Note: the PDK is modified. The flow below ran on ASAP7 with modified .lib files, in which the cells' delays, pin capacitances and power were randomly rescaled. The results are therefore not those of the original ASAP7. The other PDK files (.lef, .gds, wire RC) are unchanged.

==> config.mk <==
export PLATFORM = asap7
export DESIGN_NAME = rotate_left_seq_amisha_flat
export DESIGN_NICKNAME = d
export VERILOG_FILES = /design/src/rtl/rotate_left_seq_amisha_if.sv /design/src/rtl/rotate_left_seq_amisha.sv /design/src/flat_wrapper.sv
export SDC_FILE = /design/constraint.sdc
export NUM_CORES = 1
export LEC_CHECK = 0
export BC_NLDM_LIB_FILES = /design/modified/asap7sc7p5t_AO_RVT_FF_nldm_211120.lib /design/modified/asap7sc7p5t_INVBUF_RVT_FF_nldm_220122.lib /design/modified/asap7sc7p5t_OA_RVT_FF_nldm_211120.lib /design/modified/asap7sc7p5t_SIMPLE_RVT_FF_nldm_211120.lib /design/modified/asap7sc7p5t_SEQ_RVT_FF_nldm_220123.lib
export BUFFER_PORTS_ARGS = -buffer_cell BUFx2_ASAP7_75t_R
export CAP_MARGIN = 5
export CORE_MARGIN = 1.5
export CORE_UTILIZATION = 56
export CORNER = BC
export DETAILED_ROUTE_END_ITERATION = 10
export PLACE_DENSITY = 0.89
export SLEW_MARGIN = 20
export SYNTH_ARGS = -nofsm -noshare
export SYNTH_HDL_FRONTEND = slang
export SYNTH_SLANG_ARGS = --single-unit
==> constraint.sdc <==
# times in ps, capacitances in fF
create_clock -name clk_amisha -period 310 [get_ports clk_amisha]
set_clock_uncertainty 15 [all_clocks]
set_input_delay 31 -clock clk_amisha [delete_from_list [all_inputs] [get_ports clk_amisha]]
set_output_delay 31 -clock clk_amisha [all_outputs]
set_load 5 [all_outputs]
==> src/rtl/rotate_left_seq_amisha_if.sv <==
// Valid/ready operand and result port bundle for rotate_left_seq_amisha.
// The producer/consumer side uses master and the rotate unit uses slave.
interface rotate_left_seq_amisha_if #(
  parameter int DATA_W = 8,
  parameter int AMT_W  = 3
);
  logic              in_valid_amisha;
  logic              in_ready_amisha;
  logic [DATA_W-1:0] a_amisha;
  logic [AMT_W-1:0]  amt_amisha;
  logic [DATA_W-1:0] y_amisha;
  logic              out_valid_amisha;
  logic              out_ready_amisha;
  logic              busy_amisha;

  modport master (
    output in_valid_amisha, a_amisha, amt_amisha, out_ready_amisha,
    input  in_ready_amisha, y_amisha, out_valid_amisha, busy_amisha
  );

  modport slave (
    input  in_valid_amisha, a_amisha, amt_amisha, out_ready_amisha,
    output in_ready_amisha, y_amisha, out_valid_amisha, busy_amisha
  );
endinterface

==> src/rtl/rotate_left_seq_amisha.sv <==
// Sequential rotate-left unit (undoes the rotate-right barrel shifter), IDLE/SHIFT/DONE FSM.
// Define ROTATE_LEFT_SEQ_LOG_STEP_EN for fixed AMT_W-cycle power-of-two steps instead of 1 bit/cycle.
module rotate_left_seq_amisha #(
  parameter int DATA_W = 8,
  parameter int AMT_W  = 3
) (
  input  logic                    clk_amisha,
  input  logic                    reset_n_amisha,
  rotate_left_seq_amisha_if.slave bus_amisha
);

  typedef enum logic [1:0] {
    IDLE  = 2'b00,
    SHIFT = 2'b01,
    DONE  = 2'b10
  } state_e;

  state_e            state_q, state_d;
  logic [DATA_W-1:0] work_q, work_d;
  logic [AMT_W-1:0]  cnt_q, cnt_d;
`ifdef ROTATE_LEFT_SEQ_LOG_STEP_EN
  logic [AMT_W-1:0]  amt_q, amt_d;
  logic [AMT_W-1:0]  amt_sh_s;
`endif

  function automatic logic [DATA_W-1:0] rotl(input logic [DATA_W-1:0] w, input int unsigned s);
    logic [2*DATA_W-1:0] dbl;
    dbl = {w, w} << s;
    return dbl[2*DATA_W-1 -: DATA_W];
  endfunction

  // Next-state, work-register and counter update.
  always_comb begin
    state_d = state_q;
    work_d  = work_q;
    cnt_d   = cnt_q;
`ifdef ROTATE_LEFT_SEQ_LOG_STEP_EN
    amt_d    = amt_q;
    amt_sh_s = amt_q >> cnt_q;
`endif
    case (state_q)
      IDLE: begin
        if (bus_amisha.in_valid_amisha) begin
          work_d = bus_amisha.a_amisha;
`ifdef ROTATE_LEFT_SEQ_LOG_STEP_EN
          // cnt_q indexes the amount bit, MSB first; every amount walks all steps.
          amt_d   = bus_amisha.amt_amisha;
          cnt_d   = AMT_W'(AMT_W - 1);
          state_d = SHIFT;
`else
          cnt_d = bus_amisha.amt_amisha;
          if (bus_amisha.amt_amisha == '0) begin
            state_d = DONE;
          end else begin
            state_d = SHIFT;
          end
`endif
        end else begin
          state_d = IDLE;
        end
      end
      SHIFT: begin
`ifdef ROTATE_LEFT_SEQ_LOG_STEP_EN
        if (amt_sh_s[0]) begin
          work_d = rotl(work_q, 32'd1 << cnt_q);
        end else begin
          work_d = work_q;
        end
        if (cnt_q == '0) begin
          state_d = DONE;
        end else begin
          cnt_d   = cnt_q - AMT_W'(1);
          state_d = SHIFT;
        end
`else
        work_d = rotl(work_q, 32'd1);
        cnt_d  = cnt_q - AMT_W'(1);
        if (cnt_q == AMT_W'(1)) begin
          state_d = DONE;
        end else begin
          state_d = SHIFT;
        end
`endif
      end
      DONE: begin
        if (bus_amisha.out_ready_amisha) begin
          state_d = IDLE;
        end else begin
          state_d = DONE;
        end
      end
      default: begin
        state_d = IDLE;
      end
    endcase
  end

  // State and datapath registers; reset discards any in-flight operand.
  always_ff @(posedge clk_amisha or negedge reset_n_amisha) begin
    if (!reset_n_amisha) begin
      state_q <= IDLE;
      work_q  <= '0;
      cnt_q   <= '0;
`ifdef ROTATE_LEFT_SEQ_LOG_STEP_EN
      amt_q   <= '0;
`endif
    end else begin
      state_q <= state_d;
      work_q  <= work_d;
      cnt_q   <= cnt_d;
`ifdef ROTATE_LEFT_SEQ_LOG_STEP_EN
      amt_q   <= amt_d;
`endif
    end
  end

  assign bus_amisha.y_amisha         = work_q;
  assign bus_amisha.in_ready_amisha  = (state_q == IDLE);
  assign bus_amisha.out_valid_amisha = (state_q == DONE);
  assign bus_amisha.busy_amisha      = (state_q != IDLE);

endmodule
==> src/flat_wrapper.sv <==
// flat-port wrapper written by rule: the top's interface ports become plain ports
module rotate_left_seq_amisha_flat 
#(
  parameter int DATA_W = 8,
  parameter int AMT_W  = 3
)
  (clk_amisha, reset_n_amisha, bus_amisha_in_valid_amisha, bus_amisha_a_amisha, bus_amisha_amt_amisha, bus_amisha_out_ready_amisha, bus_amisha_in_ready_amisha, bus_amisha_y_amisha, bus_amisha_out_valid_amisha, bus_amisha_busy_amisha);
  rotate_left_seq_amisha_if #(.DATA_W(DATA_W), .AMT_W(AMT_W)) bus_amisha_i ();
  input  logic clk_amisha;
  input  logic reset_n_amisha;
  input wire logic [$bits(bus_amisha_i.in_valid_amisha)-1:0] bus_amisha_in_valid_amisha;
  input wire logic [$bits(bus_amisha_i.a_amisha)-1:0] bus_amisha_a_amisha;
  input wire logic [$bits(bus_amisha_i.amt_amisha)-1:0] bus_amisha_amt_amisha;
  input wire logic [$bits(bus_amisha_i.out_ready_amisha)-1:0] bus_amisha_out_ready_amisha;
  output wire logic [$bits(bus_amisha_i.in_ready_amisha)-1:0] bus_amisha_in_ready_amisha;
  output wire logic [$bits(bus_amisha_i.y_amisha)-1:0] bus_amisha_y_amisha;
  output wire logic [$bits(bus_amisha_i.out_valid_amisha)-1:0] bus_amisha_out_valid_amisha;
  output wire logic [$bits(bus_amisha_i.busy_amisha)-1:0] bus_amisha_busy_amisha;
  assign bus_amisha_i.in_valid_amisha = bus_amisha_in_valid_amisha;
  assign bus_amisha_i.a_amisha = bus_amisha_a_amisha;
  assign bus_amisha_i.amt_amisha = bus_amisha_amt_amisha;
  assign bus_amisha_i.out_ready_amisha = bus_amisha_out_ready_amisha;
  assign bus_amisha_in_ready_amisha = bus_amisha_i.in_ready_amisha;
  assign bus_amisha_y_amisha = bus_amisha_i.y_amisha;
  assign bus_amisha_out_valid_amisha = bus_amisha_i.out_valid_amisha;
  assign bus_amisha_busy_amisha = bus_amisha_i.busy_amisha;
  rotate_left_seq_amisha #(.DATA_W(DATA_W), .AMT_W(AMT_W)) u_core (.clk_amisha(clk_amisha), .reset_n_amisha(reset_n_amisha), .bus_amisha(bus_amisha_i));
endmodule
==> asap7_excerpts/config.mk <==
# Excerpt of asap7/config.mk
# The design's config.mk overrides what is set with ?=.
export DONT_USE_CELLS          = *x1p*_ASAP7* *xp*_ASAP7*
export DONT_USE_CELLS          += SDF* ICG*
export IO_PLACER_H             ?= M4
export IO_PLACER_V             ?= M5
export MIN_ROUTING_LAYER       ?= M2
export MIN_CLK_ROUTING_LAYER   ?= M4
export MAX_ROUTING_LAYER       ?= M7
==> asap7_excerpts/tech.lef <==
# Excerpt of asap7/lef/asap7_tech_1x_201209.lef
LAYER M2
  TYPE ROUTING ;
  DIRECTION HORIZONTAL ;
  WIDTH 0.018 ;
  PITCH 0.045 0.036 ;
END M2
LAYER M3
  TYPE ROUTING ;
  DIRECTION VERTICAL ;
  PITCH 0.036 ;
  WIDTH 0.018 ;
END M3
LAYER M4
  TYPE ROUTING ;
  DIRECTION HORIZONTAL ;
  PITCH 0.048 ;
  WIDTH 0.024 ;
END M4
LAYER M5
  TYPE ROUTING ;
  DIRECTION VERTICAL ;
  PITCH 0.048 ;
  WIDTH 0.024 ;
END M5
LAYER M6
  TYPE ROUTING ;
  DIRECTION HORIZONTAL ;
  PITCH 0.064 ;
  WIDTH 0.032 ;
END M6
LAYER M7
  TYPE ROUTING ;
  DIRECTION VERTICAL ;
  PITCH 0.064 ;
  WIDTH 0.032 ;
  TYPE ROUTING ;
  DIRECTION VERTICAL ;
END M7
# Excerpt of asap7/lef/asap7sc7p5t_28_R_1x_220121a.lef
SITE asap7sc7p5t
  CLASS CORE ;
  SIZE 0.054 BY 0.270 ;
END asap7sc7p5t
==> asap7_excerpts/setRC.tcl <==
# Excerpt of asap7/setRC.tcl
# kohm/um and fF/um, for estimates until the routed wires are extracted.
set_layer_rc -layer M2 -resistance 4.62311E-02 -capacitance 1.84542E-01
set_layer_rc -layer M3 -resistance 3.63251E-02 -capacitance 1.53955E-01
set_layer_rc -layer M4 -resistance 2.03083E-02 -capacitance 1.89434E-01
set_layer_rc -layer M5 -resistance 1.93005E-02 -capacitance 1.71593E-01
set_layer_rc -layer M6 -resistance 1.18619E-02 -capacitance 1.76146E-01
set_layer_rc -layer M7 -resistance 1.25311E-02 -capacitance 1.47030E-01
set_wire_rc -signal -resistance 3.23151E-02 -capacitance 1.73323E-01
set_wire_rc -clock -resistance 5.13971E-02 -capacitance 1.44549E-01
==> asap7_excerpts/modified/cells.lib <==
/* modified .lib: these are not the original PDK's values */
/* An excerpt, not the whole library; the values are the modified ones that the flow read. It holds,
   for a selection of cell families, the type with the most total area after synthesis (run 1). It
   also covers part of the worst setup path after layout (run 1). Some of that path's arcs have
   their delay table, with only the index points near the path's slews and loads. Where several
   tables fit an arc's edges, the slowest sets its delay; tables that set no delay on this path are
   left out. Further tables are examples, with their first few index points only. All files have the
   units and conditions of the first. Other cells, attributes and tables are omitted. */
/* /design/modified/asap7sc7p5t_AO_RVT_FF_nldm_211120.lib (modified) */
library (asap7sc7p5t_AO_RVT_FF_nldm_211120) {
  delay_model : table_lookup;
  capacitive_load_unit (1,ff);
  leakage_power_unit : "1pW";
  time_unit : "1ps";
  voltage_unit : "1V";
  nom_voltage : 0.77;
  lu_table_template (delay_template_7x7_x1) {
    variable_1 : input_net_transition;
    variable_2 : total_output_net_capacitance;
  }
  cell (AO221x2_ASAP7_75t_R) {
    area : 0.16038;
    pin (Y) {
      direction : output;
      function : "(A1 * A2) + (B1 * B2) + (C)";
      timing () {
        related_pin : "C";
        timing_sense : positive_unate;
        timing_type : combinational;
        when : "(A1 * !A2 * !B1 * !B2)";
        cell_rise (delay_template_7x7_x1) {
          index_1 ("5, 10, 20, 40");
          index_2 ("1.44, 2.88");
          values ( \
            "19.2627, 22.2624", \
            "21.1959, 24.1905", \
            "24.8782, 27.8539", \
            "30.745, 33.7858" \
          );
        }
      }
    }
    pin (A1) {
      direction : input;
      capacitance : 0.440113;
    }
    pin (A2) {
      direction : input;
      capacitance : 0.41112;
    }
    pin (B1) {
      direction : input;
      capacitance : 0.479328;
    }
    pin (B2) {
      direction : input;
      capacitance : 0.45119;
    }
    pin (C) {
      direction : input;
      capacitance : 0.448558;
    }
  }
  cell (AOI21x1_ASAP7_75t_R) {
    area : 0.11664;
    leakage_power () {
      value : 117.957;
    }
    pin (Y) {
      direction : output;
      function : "(!A1 * !B) + (!A2 * !B)";
    }
    pin (A1) {
      direction : input;
      capacitance : 1.04142;
    }
    pin (A2) {
      direction : input;
      capacitance : 0.915407;
    }
    pin (B) {
      direction : input;
      capacitance : 1.04296;
    }
  }
}
/* /design/modified/asap7sc7p5t_INVBUF_RVT_FF_nldm_220122.lib (modified) */
library (asap7sc7p5t_INVBUF_RVT_FF_nldm_211120) {
  lu_table_template (delay_template_7x7_x1) {
    variable_1 : input_net_transition;
    variable_2 : total_output_net_capacitance;
  }
  power_lut_template (power_template_7x7_x1) {
    variable_1 : input_transition_time;
    variable_2 : total_output_net_capacitance;
  }
  cell (BUFx12f_ASAP7_75t_R) {
    area : 0.26244;
    leakage_power () {
      value : 1080.25;
    }
    pin (Y) {
      direction : output;
      function : "A";
    }
    pin (A) {
      direction : input;
      capacitance : 1.74317;
    }
  }
  cell (BUFx3_ASAP7_75t_R) {
    area : 0.08748;
    pin (Y) {
      direction : output;
      function : "A";
      timing () {
        related_pin : "A";
        timing_sense : positive_unate;
        timing_type : combinational;
        cell_rise (delay_template_7x7_x1) {
          index_1 ("20, 40");
          index_2 ("5.76, 11.52");
          values ( \
            "20.1905, 25.4019", \
            "23.8199, 29.1227" \
          );
        }
      }
    }
    pin (A) {
      direction : input;
      capacitance : 0.464654;
    }
  }
  cell (INVx1_ASAP7_75t_R) {
    area : 0.04374;
    leakage_power () {
      value : 37.1825;
    }
    pin (Y) {
      direction : output;
      function : "!A";
      timing () {
        related_pin : "A";
        timing_sense : negative_unate;
        timing_type : combinational;
        cell_fall (delay_template_7x7_x1) {
          index_1 ("10, 20");
          index_2 ("5.76, 11.52");
          values ( \
            "16.7164, 29.0678", \
            "19.7618, 32.0249" \
          );
        }
      }
      internal_power () {
        related_pin : "A";
        rise_power (power_template_7x7_x1) {
          index_1 ("5, 10, 20");
          index_2 ("0.72, 1.44");
          values ( \
            "0.107719, 0.11094", \
            "0.103715, 0.105653", \
            "0.105113, 0.105871" \
          );
        }
      }
    }
    pin (A) {
      direction : input;
      capacitance : 0.704227;
    }
  }
}
/* /design/modified/asap7sc7p5t_OA_RVT_FF_nldm_211120.lib (modified) */
library (asap7sc7p5t_OA_RVT_FF_nldm_211120) {
  lu_table_template (delay_template_7x7_x1) {
    variable_1 : input_net_transition;
    variable_2 : total_output_net_capacitance;
  }
  cell (OA211x2_ASAP7_75t_R) {
    area : 0.11664;
    leakage_power () {
      value : 165.904;
    }
    pin (Y) {
      direction : output;
      function : "(A1 * B * C) + (A2 * B * C)";
      timing () {
        related_pin : "A1";
        timing_sense : positive_unate;
        timing_type : combinational;
        cell_rise (delay_template_7x7_x1) {
          index_1 ("5, 10");
          index_2 ("1.44, 2.88");
          values ( \
            "20.5205, 23.5781", \
            "22.0254, 24.9815" \
          );
        }
      }
    }
    pin (A1) {
      direction : input;
      capacitance : 0.395051;
    }
    pin (A2) {
      direction : input;
      capacitance : 0.416406;
    }
    pin (B) {
      direction : input;
      capacitance : 0.319022;
    }
    pin (C) {
      direction : input;
      capacitance : 0.326501;
    }
  }
}
/* /design/modified/asap7sc7p5t_SIMPLE_RVT_FF_nldm_211120.lib (modified) */
library (asap7sc7p5t_SIMPLE_RVT_FF_nldm_250407) {
  lu_table_template (delay_template_7x7) {
    variable_1 : input_net_transition;
    variable_2 : total_output_net_capacitance;
  }
  power_lut_template (power_template_7x7) {
    variable_1 : input_transition_time;
    variable_2 : total_output_net_capacitance;
  }
  cell (AND2x2_ASAP7_75t_R) {
    area : 0.08748;
    cell_leakage_power : 169.984;
    leakage_power () {
      value : 169.984;
    }
    pin (Y) {
      direction : output;
      function : "(A * B)";
      timing () {
        related_pin : "A";
        timing_sense : positive_unate;
        timing_type : combinational;
        cell_rise (delay_template_7x7) {
          index_1 ("5, 10, 20");
          index_2 ("1.44, 2.88");
          values ( \
            "13.6336, 15.9681", \
            "14.5436, 16.8759", \
            "16.1677, 18.5123" \
          );
        }
      }
    }
    pin (A) {
      direction : input;
      capacitance : 0.52594;
    }
    pin (B) {
      direction : input;
      capacitance : 0.53662;
    }
  }
  cell (NOR2x1_ASAP7_75t_R) {
    area : 0.08748;
    cell_leakage_power : 72.0205;
    leakage_power () {
      value : 72.0205;
    }
    pin (Y) {
      direction : output;
      function : "(!A * !B)";
      timing () {
        related_pin : "B";
        timing_sense : negative_unate;
        timing_type : combinational;
        cell_rise (delay_template_7x7) {
          index_1 ("20, 40");
          index_2 ("0.72, 1.44");
          values ( \
            "9.39231, 12.2596", \
            "11.832, 15.559" \
          );
        }
      }
    }
    pin (A) {
      direction : input;
      capacitance : 0.784397;
    }
    pin (B) {
      direction : input;
      capacitance : 0.795017;
    }
  }
  cell (OR3x1_ASAP7_75t_R) {
    area : 0.08748;
    cell_leakage_power : 121.587;
    leakage_power () {
      value : 121.587;
    }
    pin (Y) {
      direction : output;
      function : "(A) + (B) + (C)";
      internal_power () {
        related_pin : "C";
        rise_power (power_template_7x7) {
          index_1 ("5, 10");
          index_2 ("0.72, 1.44, 2.88");
          values ( \
            "0.304423, 0.314386, 0.322562", \
            "0.296845, 0.304767, 0.314149" \
          );
        }
      }
    }
    pin (A) {
      direction : input;
      capacitance : 0.444513;
    }
    pin (B) {
      direction : input;
      capacitance : 0.416967;
    }
    pin (C) {
      direction : input;
      capacitance : 0.439462;
    }
  }
  cell (OR4x1_ASAP7_75t_R) {
    area : 0.10206;
    pin (Y) {
      direction : output;
      function : "(A) + (B) + (C) + (D)";
      timing () {
        related_pin : "D";
        timing_sense : positive_unate;
        timing_type : combinational;
        cell_fall (delay_template_7x7) {
          index_1 ("20, 40");
          index_2 ("0.72, 1.44, 2.88");
          values ( \
            "40.8345, 45.0733, 51.9849", \
            "44.3281, 48.6569, 55.6682" \
          );
        }
      }
    }
    pin (A) {
      direction : input;
      capacitance : 0.446712;
    }
    pin (B) {
      direction : input;
      capacitance : 0.417279;
    }
    pin (C) {
      direction : input;
      capacitance : 0.416387;
    }
    pin (D) {
      direction : input;
      capacitance : 0.428701;
    }
  }
  cell (TIEHIx1_ASAP7_75t_R) {
    area : 0.04374;
    cell_leakage_power : 1.01187;
    leakage_power () {
      value : 1.01187;
    }
    pin (H) {
      direction : output;
      function : "1";
    }
  }
}
/* /design/modified/asap7sc7p5t_SEQ_RVT_FF_nldm_220123.lib (modified) */
library (asap7sc7p5t_SEQ_RVT_FF_nldm_220123) {
  lu_table_template (delay_template_7x7) {
    variable_1 : input_net_transition;
    variable_2 : total_output_net_capacitance;
  }
  power_lut_template (passive_power_template_7x1) {
    variable_1 : input_transition_time;
  }
  cell (DFFASRHQNx1_ASAP7_75t_R) {
    area : 0.37908;
    leakage_power () {
      value : 350.835;
    }
    pin (QN) {
      direction : output;
      function : "IQN";
      timing () {
        related_pin : "CLK";
        timing_sense : non_unate;
        timing_type : rising_edge;
        cell_rise (delay_template_7x7) {
          index_1 ("5, 10, 20, 40");
          index_2 ("0.72, 1.44");
          values ( \
            "64.2824, 70.4279", \
            "66.9187, 73.0817", \
            "71.6302, 77.794", \
            "78.4867, 84.6265" \
          );
        }
      }
    }
    pin (CLK) {
      direction : input;
      capacitance : 0.377364;
      internal_power () {
        when : "(!D * !RESETN * !SETN * !QN)";
        rise_power (passive_power_template_7x1) {
          index_1 ("5, 10");
          values ( \
            "0.177285, 0.17472" \
          );
        }
      }
    }
    pin (D) {
      direction : input;
      capacitance : 0.467572;
    }
    pin (RESETN) {
      direction : input;
      capacitance : 0.602182;
    }
    pin (SETN) {
      direction : input;
      capacitance : 0.873345;
    }
    ff (IQN,IQNN) {
      clear : "!SETN";
      clocked_on : "CLK";
      next_state : "!D";
      preset : "!RESETN";
    }
  }
}
Results with the modified .lib:
# Cells and area after synthesis (run 1), for the excerpt's cell types

Cells by type:

| cell type                    | number | area (sq um) |
|---|---|---|
| DFFASRHQNx1                  | 13     | 4.928 |
| INVx1                        | 22     | 0.962 |
| OR3x1                        | 11     | 0.962 |
| AOI21x1                      | 8      | 0.933 |
| OA211x2                      | 7      | 0.816 |
| AND2x2                       | 4      | 0.350 |
| BUFx12f                      | 1      | 0.262 |
| NOR2x1                       | 3      | 0.262 |
| AO221x2                      | 1      | 0.160 |
| OR4x1                        | 1      | 0.102 |
| BUFx3                        | 1      | 0.087 |
| TIEHIx1                      | 1      | 0.044 |
| types not in the excerpt (8) | 21     | 2.027 |
| total                        | 94     | 11.897 |

# Slew, load and delay along the final worst setup path (run 1)

Extracted parasitics: loads include the wires, and delays are computed at the effective capacitance, not at the whole load.

Kind: reg-to-reg
Launch clock arrival: 27.4 ps

Arcs:

| cell type   | arc       | edges        | wire delay to the input (ps) | input slew (ps) | load (fF) | cell delay (ps) |
|---|---|---|---|---|---|---|
| DFFASRHQNx1 | CLK to QN | rise to rise | 0.0                          | 14.0            | 0.69      | 68.5 |
| BUFx3       | A to Y    | rise to rise | 0.1                          | 22.3            | 7.14      | 21.7 |
| INVx1       | A to Y    | rise to fall | 0.3                          | 17.8            | 6.91      | 21.1 |
| OR4x1       | D to Y    | fall to fall | 1.1                          | 36.0            | 1.96      | 50.4 |
| NOR2x1      | B to Y    | fall to rise | 0.2                          | 24.9            | 0.52      | 9.1 |
| AO221x2     | C to Y    | rise to rise | 0.0                          | 11.7            | 0.58      | 20.0 |

Arrival: 220.1 ps
Required time: 301.6 ps
Slack: 81.6 ps

Results with the modified .lib:
==> summary.md, run 1 <==
| Metric | Value |
|---|---|
| Pre-CTS WS | ~85 ps |
| DRT iter0 DRCs | 70 |
| Logic gate share of total power | 0.703 |
| Hold Path Cell Cnt | 3 |
| Filler cell count | around 120 |
| Post-CTS setup buffers | 0 |
| CTS tree | built |
| Max layer used | M5 |
| Fmax | 4380 MHz |
| Synth area leader | DFFASRHQNx1 |
| Commonest non-fill, non-tap cell in the layout | BUFx2 |
| R2R Setup Slk | slightly above 80 ps |
| Crit-path slowest cell | DFFASRHQNx1 |
| Core Box Area | around 20 um^2 |
| Cells on worst reg2reg path | 5 |
| M3 wire len | between 100 and 150 um |
| Switching fraction of total power | 0.509 |
| Ys Warns | 1 |
| Vias post-DR | 1006 |
| Routed len/inst | 1.52 um |
| Total power | 394 uW |
| DRT antenna net count | 0 |
| Unrepaired setup endpoints after global routing | no |
| Sequential element share of the synthesized area | 0.414 |
| Avg Synthesized Cell Area | about 0.13 um^2 |
| # rows | 16 |
| Ranking of synthesized cells by area | DFFASRHQNx1, INVx1, OR3x1 |
| Largest family of logic cells by synthesized area | compound AO/OA/AOI/OAI gates |
| Adder-cell area share of the yosys netlist | 0 |
| Die H | roughly 7.6 um |
| Netlist Area Pre-Place | roughly 12 um^2 |
| GRT Total Usage | 0.0552 |
| Reg-to-reg startpoint | u_core.state_q[1] |
| Max-cap violations | 0 |
| Share of the synthesized area in the top cell type | 0.414 |
| CP cell instances | BUFx3 > INVx1 > OR4x1 > NOR2x1 > AO221x2 |
| Sw Pwr | around 200 uW |
| First-pass GRT wire length | between 400 and 500 um |
| Clock Sinks | 13 |
| Min-delay src | bus_amisha_out_ready_amisha |
| Clock Latency Late Sink | about 28 ps |
| Via-per-instance ratio | between 5 and 6 |
| Max H-tree Level | 1 |
| Clock-pin slew on the worst setup and hold paths | around 14 ps |
| Relative slew slack | 0.791 |
| Outcome | finished clean |
| GPL Wtd Cong | about 0.5 |
| Vias in the first global route | approximately 890 |
| Final setup viols | 0 |
| Overflow after GRT | 0 |
| Root buf cell | BUFx2 |
| Maximum VDD drop | about 8.2 mV |
| Worst-margin pin slew | roughly 67 ps |
| Layout cell share with drive strength beyond 1 | 0.390 |
| CP max stage delay | a little under 70 ps |
| Crit end category | flop |
| Residual DRC | 0 |
| HP Class | primary input to flop |
| Synth Instances | 94 |
| Yosys reg bits | 13 |
| Hold Path Sink | u_core.state_q[1] |
| TNS Setup | 0 ps |
| Area Overhead vs Synth | 28.6% |
| DR pass1 iterations | 4 |
| Critical path class | flop to flop |
| Final #Nets | ~150 |
| CP required | about 300 ps |
| Complex-gate fraction of the synthesized area | 0.270 |
| Endpoints failing hold | 0 |
| CTS buffer count | 3 |
| Post-route clock period utilization | 0.737 |
| Die area | between 50 and 60 um^2 |
| Routed wire length | 256 um |
| Post-cts sizing count | 0 |
| CTS Buffer Depth | 2 |
| DR WL M4 | ~30 um |
| Tmin final | about 230 ps |
| Die X | 7.61 um |
| Post-synthesis cell type count | 20 |
| Dpl hpwl | about 200 um |
| Reg power frac | 0.224 |
| Commonest non-fill, non-tap cells in the layout | BUFx2, INVx1, DFFASRHQNx1, TIEHIx1, OR3x1 |
| Reg2reg end | u_core.cnt_q[2] |
| Final worst slack | a little over 80 ps |
| Starting Density | 0.600 |
| Power per cell area | around 26000 nW/um^2 |
| CP max FO | 12 |
| Worst path arrival time | between 200 and 250 ps |
| XOR/XNOR share of the synthesized area | 0 |
| Area of the multi-input gates | 5.25 um^2 |
| IO Count | 26 |
| Ant. Diodes | 0 |
| M2 WL | around 87 um |
| I/O Buffers | 25 |
| Pin count of the biggest net entering global routing | 19 |
| FF+latch area | just under 5 um^2 |
| P_leak | approximately 12 nW |
| Setup crit start kind | flop |
| Final slew viol count | 0 |
| Simple-Gate Fraction of Synth Area | 0.172 |
| Clock share of power | 0.073 |
| Pint | around 190 uW |
[flip-flops by register name, summed over array words and instances (netlist names)]
| register | cells |
|---|---|
| u_core.state_q | 2 |
| u_core.bus_amisha.y_amisha | 8 |
| u_core.cnt_q | 3 |
[synth_stat cells]
library cell / count
INVx1: 22
DFFASRHQNx1: 13
OR3x1: 11
AOI21x1: 8
OA211x2: 7
AO21x1: 5
OA21x2: 5
AND2x2: 4
AND3x1: 3
BUFx2: 3
NOR2x1: 3
OAI21x1: 2
AND4x1: 1
AO221x2: 1
AO32x1: 1
BUFx12f: 1
BUFx3: 1
BUFx6f: 1
OR4x1: 1
TIEHIx1: 1
[timing repair]
action | CTS | global route
endpoints found under the setup margin | 0 | 0
endpoints found under the hold margin | 14 | 1
hold buffers | 4 | 1
[logic make-up (layout without fill, tap and decap cells)]
logic type / Yosys count / in the layout
and+or+nand+nor: 23 / 23
AOI/OAI and AO/OA: 29 / 29
other: 1 / 13
buffers and inverters: 28 / 58
DFF: 13 / 13
[cell type report]
type | instances | area share
Multi-Input combinational cell | 52 | 0.343
Clock buffer | 4 | 0.0191
Sequential cell | 13 | 0.322
Tap cell | 32 | 0.0610
Inverter | 22 | 0.0629
Tie cell | 13 | 0.0372
Timing Repair Buffer | 32 | 0.154
[per-stage QoR]
stage / area, um^2 / std cells / utilization / hold slack, ps
final: 15.3 / 168 / 0.771 / 1.49
after detailed placement: 14.6 / 159 / 0.738 / 7.51
after global routing: 15.3 / 168 / 0.771 / 0.636
after floorplan: 12.4 / 106 / - / -13.4
after global placement: 14.6 / 159 / 0.738 / 8.05
after CTS: 15.2 / 167 / 0.768 / 1.13
[power by group through the flow]
stage	Clock, mW	Sequential (mW)	Combinational [mW]
after CTS	0.0293	0.0884	0.278
after global routing	0.0320	0.0906	0.290
after global placement	0	0.0883	0.273
final	0.0287	0.0882	0.277
after floorplan	0	0.0860	0.247
after detailed placement	0	0.0891	0.277
[critical path: cells and delay by family (launching register included)]
family / cells / cell delay (ps)
AO/OA/AOI/OAI: 1 / 20
buffers and inverters: 2 / 43
flip-flops: 1 / 68
AND/OR/NAND/NOR: 2 / 59
[how the worst max path moves through the flow]
stage | end | start | depth (start not counted)
after floorplan | u_core.cnt_q[2] | u_core.state_q[0] | 5
after global placement | u_core.cnt_q[2] | u_core.state_q[1] | 5
after detailed placement | u_core.cnt_q[2] | u_core.state_q[1] | 5
after CTS | u_core.cnt_q[2] | u_core.state_q[1] | 5
after global routing | u_core.cnt_q[2] | u_core.state_q[1] | 5
final | u_core.cnt_q[2] | u_core.state_q[1] | 5
[layer usage]
metal	track usage	up-vias
M2	0.116	520
M6	0	0
M4	0.0191	18
M5	0.0301	0
M7	0	-
M1	-	381
M3	0.106	87
(Power assumes the default switching activity.)
==> run 2, diff against run 1 <==
- CORE_UTILIZATION: 56 -> 47
- PLACE_DENSITY: 0.89 -> 0.8
- clock period: 310 -> 194 ps (I/O delays scaled with it)
Results with the modified .lib:
==> summary.md, run 2 (same netlist as run 1, synthesis figures left out) <==
| Metric | Value |
|---|---|
| Clock Sinks | 13 (unchanged) |
| Critical path class | flop to flop |
| Pre-CTS WS | -13.9 ps (-99.1 ps) |
| # rows | 18 (+2) |
| Post-route clock period utilization | 1.08 (+0.343) |
| Endpoints failing hold | 0 (unchanged) |
| Final slew viol count | 0 (unchanged) |
| GPL Wtd Cong | 0.491 (-2.2%) |
| Maximum VDD drop | 16.3 mV (+99%) |
| IO Count | 26 (unchanged) |
| Residual DRC | 0 (unchanged) |
| Cells on worst reg2reg path | 5 (unchanged) |
| CTS Buffer Depth | 2 (unchanged) |
| Critical path buffers and inverters | 2 (unchanged) |
| Crit-path slowest cell | DFFASRHQNx1 |
| CP required | 188 ps (-113 ps) |
| DRT iter0 DRCs | 42 (-40%) |
| Filler cell count | 115 (-3.4%) |
| Vias post-DR | 1143 (+14%) |
| Clock Latency Late Sink | 29 ps (about the same) |
| P_leak | 18.4 nW (+49%) |
| CTS buffer count | 3 (unchanged) |
| Clock-pin slew on the worst setup and hold paths | 17 ps (+3 ps) |
| Layout cell share with drive strength beyond 1 | 0.526 (+0.137) |
| I/O Buffers | 25 (unchanged) |
| Final #Nets | 187 (+23%) |
| Dpl hpwl | 214 um (+9.0%) |
| Max-cap violations | 0 (unchanged) |
| Power per cell area | 41600 nW/um^2 (+61%) |
| Total power | 788 uW (+100%) |
| Tmin final | 209 ps (-19.0 ps) |
| Final worst slack | -15.4 ps (-97.0 ps) |
| Final setup viols | 13 (+13) |
| CP max FO | 3 (-9) |
| Outcome | complete, but fails checks |
| Via-per-instance ratio | 5.52 (-7.8%) |
| Reg2reg end | u_core.cnt_q[2] |
| CP max stage delay | 76 ps (+8 ps) |
| Worst path arrival time | 204 ps (-16 ps) |
| Unrepaired setup endpoints after global routing | yes |
| Vias in the first global route | 1122 (+26%) |
| Die H | 8.03 um (+5.5%) |
| R2R Setup Slk | -15 ps (-97 ps) |
| Hold WS | 0.569 ps (-0.917 ps) |
| Core Box Area | 24.1 um^2 (+22%) |
| Worst-margin pin slew | 47.4 ps (-19.6 ps) |
| DRT antenna net count | 0 (unchanged) |
| GRT Total Usage | 0.0575 (+0.00232) |
| Post-layout util | 0.784 (+0.0125) |
| Crit end category | flop |
| First-pass GRT wire length | 495 um (+21%) |
| CP cell instances | INVx1 > BUFx3 > OR4x1 > NOR2x1 > AO221x2 |
| Area Overhead vs Synth | 59.1% |
| Overflow after GRT | 0 (unchanged) |
| Ant. Diodes | 0 (unchanged) |
| Routed wire length | 298 um (+16%) |
| Root buf cell | BUFx2 |
| Fmax | 4780 MHz (+9.1%) |
| Relative slew slack | 0.852 (+0.0611) |
| Top Family by Delay on Critical Path | flip-flops |
| Starting Density | 0.493 (-0.107) |
| Max reg flops | 8 (unchanged) |
| Routed len/inst | 1.44 um (-5.5%) |
| Die area | 64.5 um^2 (+11%) |
| DR pass1 iterations | 2 (-2) |
| CTS tree | built |
| Commonest non-fill, non-tap cell in the layout | BUFx2 |
| Die X | 8.03 um (+5.5%) |
| Commonest non-fill, non-tap cells in the layout | BUFx2, INVx1, BUFx3, DFFASRHQNx1, TIEHIx1 |
| Max H-tree Level | 1 (unchanged) |
| Setup crit start kind | flop |
| Violated checks | setup timing |
| HP Class | primary input to asynchronous set/reset pin |
| Reg-to-reg startpoint | u_core.state_q[1] |
| Pin count of the biggest net entering global routing | 14 (-5) |
## run 2: cell types whose count changed in the layout (fill, tap and decap cells not counted), sizes merged
cell,previous run,this run
BUF,36,70
INV,22,23
## run 2: through the flow
stage / area, um^2 / instances / TNS [ps]
6_report: 18.9 / 207 / -147
5_1_grt: 18.9 / 207 / -227
4_1_cts: 18.5 / 204 / -126
3_5_place_dp: 16.2 / 179 / -84.5
3_3_place_gp: 16.2 / 179 / -65.6
2_1_floorplan: 12.5 / 106 / -43.6
## run 2: worst max-delay path by stage
stage	startpoint	endpoint	slack, ps	cells past startpoint
2_1_floorplan	u_core.state_q[1]	u_core.cnt_q[2]	-10	5
3_3_place_gp	u_core.state_q[1]	u_core.cnt_q[2]	-10	4
3_5_place_dp	u_core.state_q[1]	u_core.cnt_q[2]	-14	4
4_1_cts	u_core.state_q[1]	u_core.bus_amisha.y_amisha[4]	-15	5
5_1_grt	u_core.state_q[1]	u_core.cnt_q[2]	-22	5
6_report	u_core.state_q[1]	u_core.cnt_q[2]	-15	5
## run 2: layout make-up
cell class,count,area [um^2],share of cell area
Clock buffer,3,0.219,0.0116
Tie cell,13,0.569,0.0300
Clock inverter,1,0.0583,0.00308
Tap cell,36,1.05,0.0555
Multi-Input combinational cell,52,5.37,0.284
Inverter,22,1.01,0.0532
Sequential cell,13,4.93,0.260
Timing Repair Buffer,67,5.73,0.303
## run 2: worst min-delay path, stage by stage
cell   delay (ps)
BUFx2           9
BUFx2          11
BUFx2          11
BUFx2          11
BUFx2          23
## run 2: what timing repair did
| action | CTS | global route |
|---|---|---|
| gates resized for setup | 12 | 7 |
| setup endpoints to repair | 14 | 14 |
| hold buffers | 19 | 0 |
| hold endpoints to repair | 24 | 0 |
| setup buffers | 2 | 3 |
| pin swaps | 13 | 7 |
## run 2: where the power goes
| group | switching, mW | internal (mW) | total (mW) |
|---|---|---|---|
| logic | 0.304 | 0.309 | 0.613 |
| clock network | 0.0305 | 0.0166 | 0.0471 |
| registers | 0.0290 | 0.0988 | 0.128 |
## run 2: layer usage
metal | vias to the layer above | track usage | wire length (um)
M5 | 0 | 0.0202 | 14
M2 | 584 | 0.121 | 101
M4 | 16 | 0.0174 | 34
M7 | - | 0 | 0
M3 | 92 | 0.120 | 148
M6 | 0 | 0 | 0
M1 | 451 | - | -
==> run 3, diff against run 2 <==
- REMOVE_ABC_BUFFERS: unset -> 1
- SKIP_LAST_GASP: unset -> 1
Results with the modified .lib:
==> summary.md, run 3 (same netlist as run 1, synthesis figures left out) <==
| Metric | Value |
|---|---|
| Outcome | complete, but fails checks |
| Violated checks | setup timing |
| Die X | 8.03 um (unchanged) |
| Tmin final | 204 ps (-5.22 ps) |
| Area Overhead vs Synth | 60.1% |
| Worst path arrival time | 197 ps (-7 ps) |
| Vias post-DR | 1121 (-1.9%) |
| Routed wire length | 301 um (+1.0%) |
| Final #Nets | 189 (+1.1%) |
| GPL Wtd Cong | 0.507 (+3.2%) |
| Worst-margin pin slew | 47.6 ps (+0.195 ps) |
| Pre-CTS WS | -14.8 ps (-0.863 ps) |
| DR pass1 iterations | 4 (+2) |
| # rows | 18 (unchanged) |
| CP required | 186 ps (-2 ps) |
| Non-filler cells, final | 209 (+0.97%) |
| CP cell instances | BUFx6f > OR4x1 > NOR2x1 > AO221x2 |
| Commonest non-fill, non-tap cell in the layout | BUFx2 |
| Root buf cell | BUFx2 |
| Ant. Diodes | 0 (unchanged) |
| Clock Sinks | 13 (unchanged) |
| Routed len/inst | 1.44 um (about the same) |
| Overflow after GRT | 0 (unchanged) |
| CP max stage delay | 71 ps (-5 ps) |
| Vias in the first global route | 1092 (-2.7%) |
| Pint | 432 uW (+1.9%) |
| Filler cell count | 116 (+0.87%) |
| Top Family by Delay on Critical Path | flip-flops |
| Setup crit start kind | flop |
| P_leak | 18.9 nW (+2.9%) |
| Clock share of power | 0.059 (about the same) |
| Maximum VDD drop | 15.9 mV (-2.1%) |
| IO Count | 26 (unchanged) |
| Pin count of the biggest net entering global routing | 15 (+1) |
| Max reg flops | 8 (unchanged) |
| Endpoints failing hold | 0 (unchanged) |
| Sw Pwr | 361 uW (-0.80%) |
| Clock Latency Late Sink | 28 ps (about the same) |
| DRT antenna net count | 0 (unchanged) |
| HP Class | primary input to flop |
| Starting Density | 0.493 (unchanged) |
| Critical path buffers and inverters | 1 (-1) |
| Crit end category | flop |
| Clock-pin slew on the worst setup and hold paths | 15 ps (-2 ps) |
| TNS Setup | -79.6 ps (+67.5 ps) |
| Final setup viols | 13 (unchanged) |
| Relative slew slack | 0.851 (about the same) |
| Die H | 8.03 um (unchanged) |
| Max H-tree Level | 1 (unchanged) |
| Final worst slack | -10.2 ps (+5.22 ps) |
| Post-route clock period utilization | 1.05 (-0.0269) |
| I/O Buffers | 25 (unchanged) |
| Critical path class | flop to flop |
| Die area | 64.5 um^2 (unchanged) |
| CTS buffer count | 3 (unchanged) |
| Via-per-instance ratio | 5.36 (-2.9%) |
| Residual DRC | 0 (unchanged) |
| Reg power frac | 0.158 (-0.004) |
| Placed Cells incl. Taps | 179 (unchanged) |
| Power per cell area | 41600 nW/um^2 (about the same) |
| Max-cap violations | 0 (unchanged) |
| First-pass GRT wire length | 478 um (-3.4%) |
| Unrepaired setup endpoints after global routing | yes |
| Layout cell share with drive strength beyond 1 | 0.532 (+0.00548) |
| Fmax | 4900 MHz (+2.6%) |
| DRT iter0 DRCs | 31 (-26%) |
| CTS Buffer Depth | 2 (unchanged) |
| GRT Total Usage | 0.0560 (-0.00147) |
| Dpl hpwl | 213 um (-0.42%) |
| Logic gate share of total power | 0.783 (+0.005) |
| Area of the multi-input gates | 5.37 um^2 (unchanged) |
| Core Box Area | 24.1 um^2 (unchanged) |
| Commonest non-fill, non-tap cells in the layout | BUFx2, INVx1, BUFx3, DFFASRHQNx1, TIEHIx1 |
| Crit-path slowest cell | DFFASRHQNx1 |
| Switching fraction of total power | 0.455 (-0.00661) |
| CP max FO | 14 (+11) |
| Final slew viol count | 0 (unchanged) |
| Post-layout util | 0.789 (+0.00483) |
| FF+latch area | 4.93 um^2 (unchanged) |
| CTS tree | built |
-- run 3: layout make-up --
cell class                      count  share of cell area
Timing Repair Buffer               68               0.303
Multi-Input combinational cell     52               0.282
Sequential cell                    13               0.259
Tap cell                           36              0.0551
Inverter                           22              0.0521
Tie cell                           13              0.0299
Clock buffer                        4              0.0153
Timing Repair inverter              1             0.00383
-- run 3: worst paths after layout --
check                                               from  cells after the start  slack [ps]                       endpoint
hold reg to reg            u_core.bus_amisha.y_amisha[7]                      2          53  u_core.bus_amisha.y_amisha[7]
min in group asynchronous                 reset_n_amisha                      5           2              u_core.state_q[0]
hold / removal                  bus_amisha_amt_amisha[2]                      3           2                u_core.cnt_q[2]
setup reg to reg                       u_core.state_q[0]                      4         -10                u_core.cnt_q[2]
max in group asynchronous                 reset_n_amisha                      5         147              u_core.state_q[1]
setup / recovery                       u_core.state_q[0]                      4         -10                u_core.cnt_q[2]
-- run 3: power groups by stage --
stage          clock, mW  sequential (mW)  combinational [mW]
2_1_floorplan          0            0.157               0.337
3_3_place_gp           0            0.127               0.532
3_5_place_dp           0            0.127               0.540
4_1_cts           0.0479            0.125               0.586
5_1_grt           0.0509            0.129               0.647
6_report          0.0466            0.125               0.621
-- run 3: what timing repair did --
action | 4_1_cts | 5_1_grt
setup buffers | 5 | 3
pin swaps | 3 | 6
cloned | 1 | 0
endpoints found under the setup margin | 15 | 16
resized for setup | 7 | 9
hold buffers | 16 | 1
hold endpoints to repair | 24 | 1
-- run 3: tightest hold or removal path: stages --
cell and delay [ps]:
BUFx2 10, BUFx2 13, AO221x2 25
-- run 3: metal layers --
metal  wire, um  global-route usage  vias to the layer above
M1            -                   -                      455
M2          100               0.111                      577
M3          158               0.123                       72
M4           26             0.00806                       17
M5           16              0.0277                        0
M6            0                   0                        0
M7            0                   0                        -
-- run 3: stage by stage --
| step | cell area, um^2 | hold slack (ps) | power, mW |
|---|---|---|---|
| global placement | 16.3 | -3.89 | 0.659 |
| detailed placement | 16.3 | -4.09 | 0.667 |
| global route | 19.0 | 0.411 | 0.827 |
| CTS | 18.4 | 0.0472 | 0.759 |
| floorplan | 11.7 | -25.0 | 0.495 |
| finish | 19.0 | 1.74 | 0.793 |
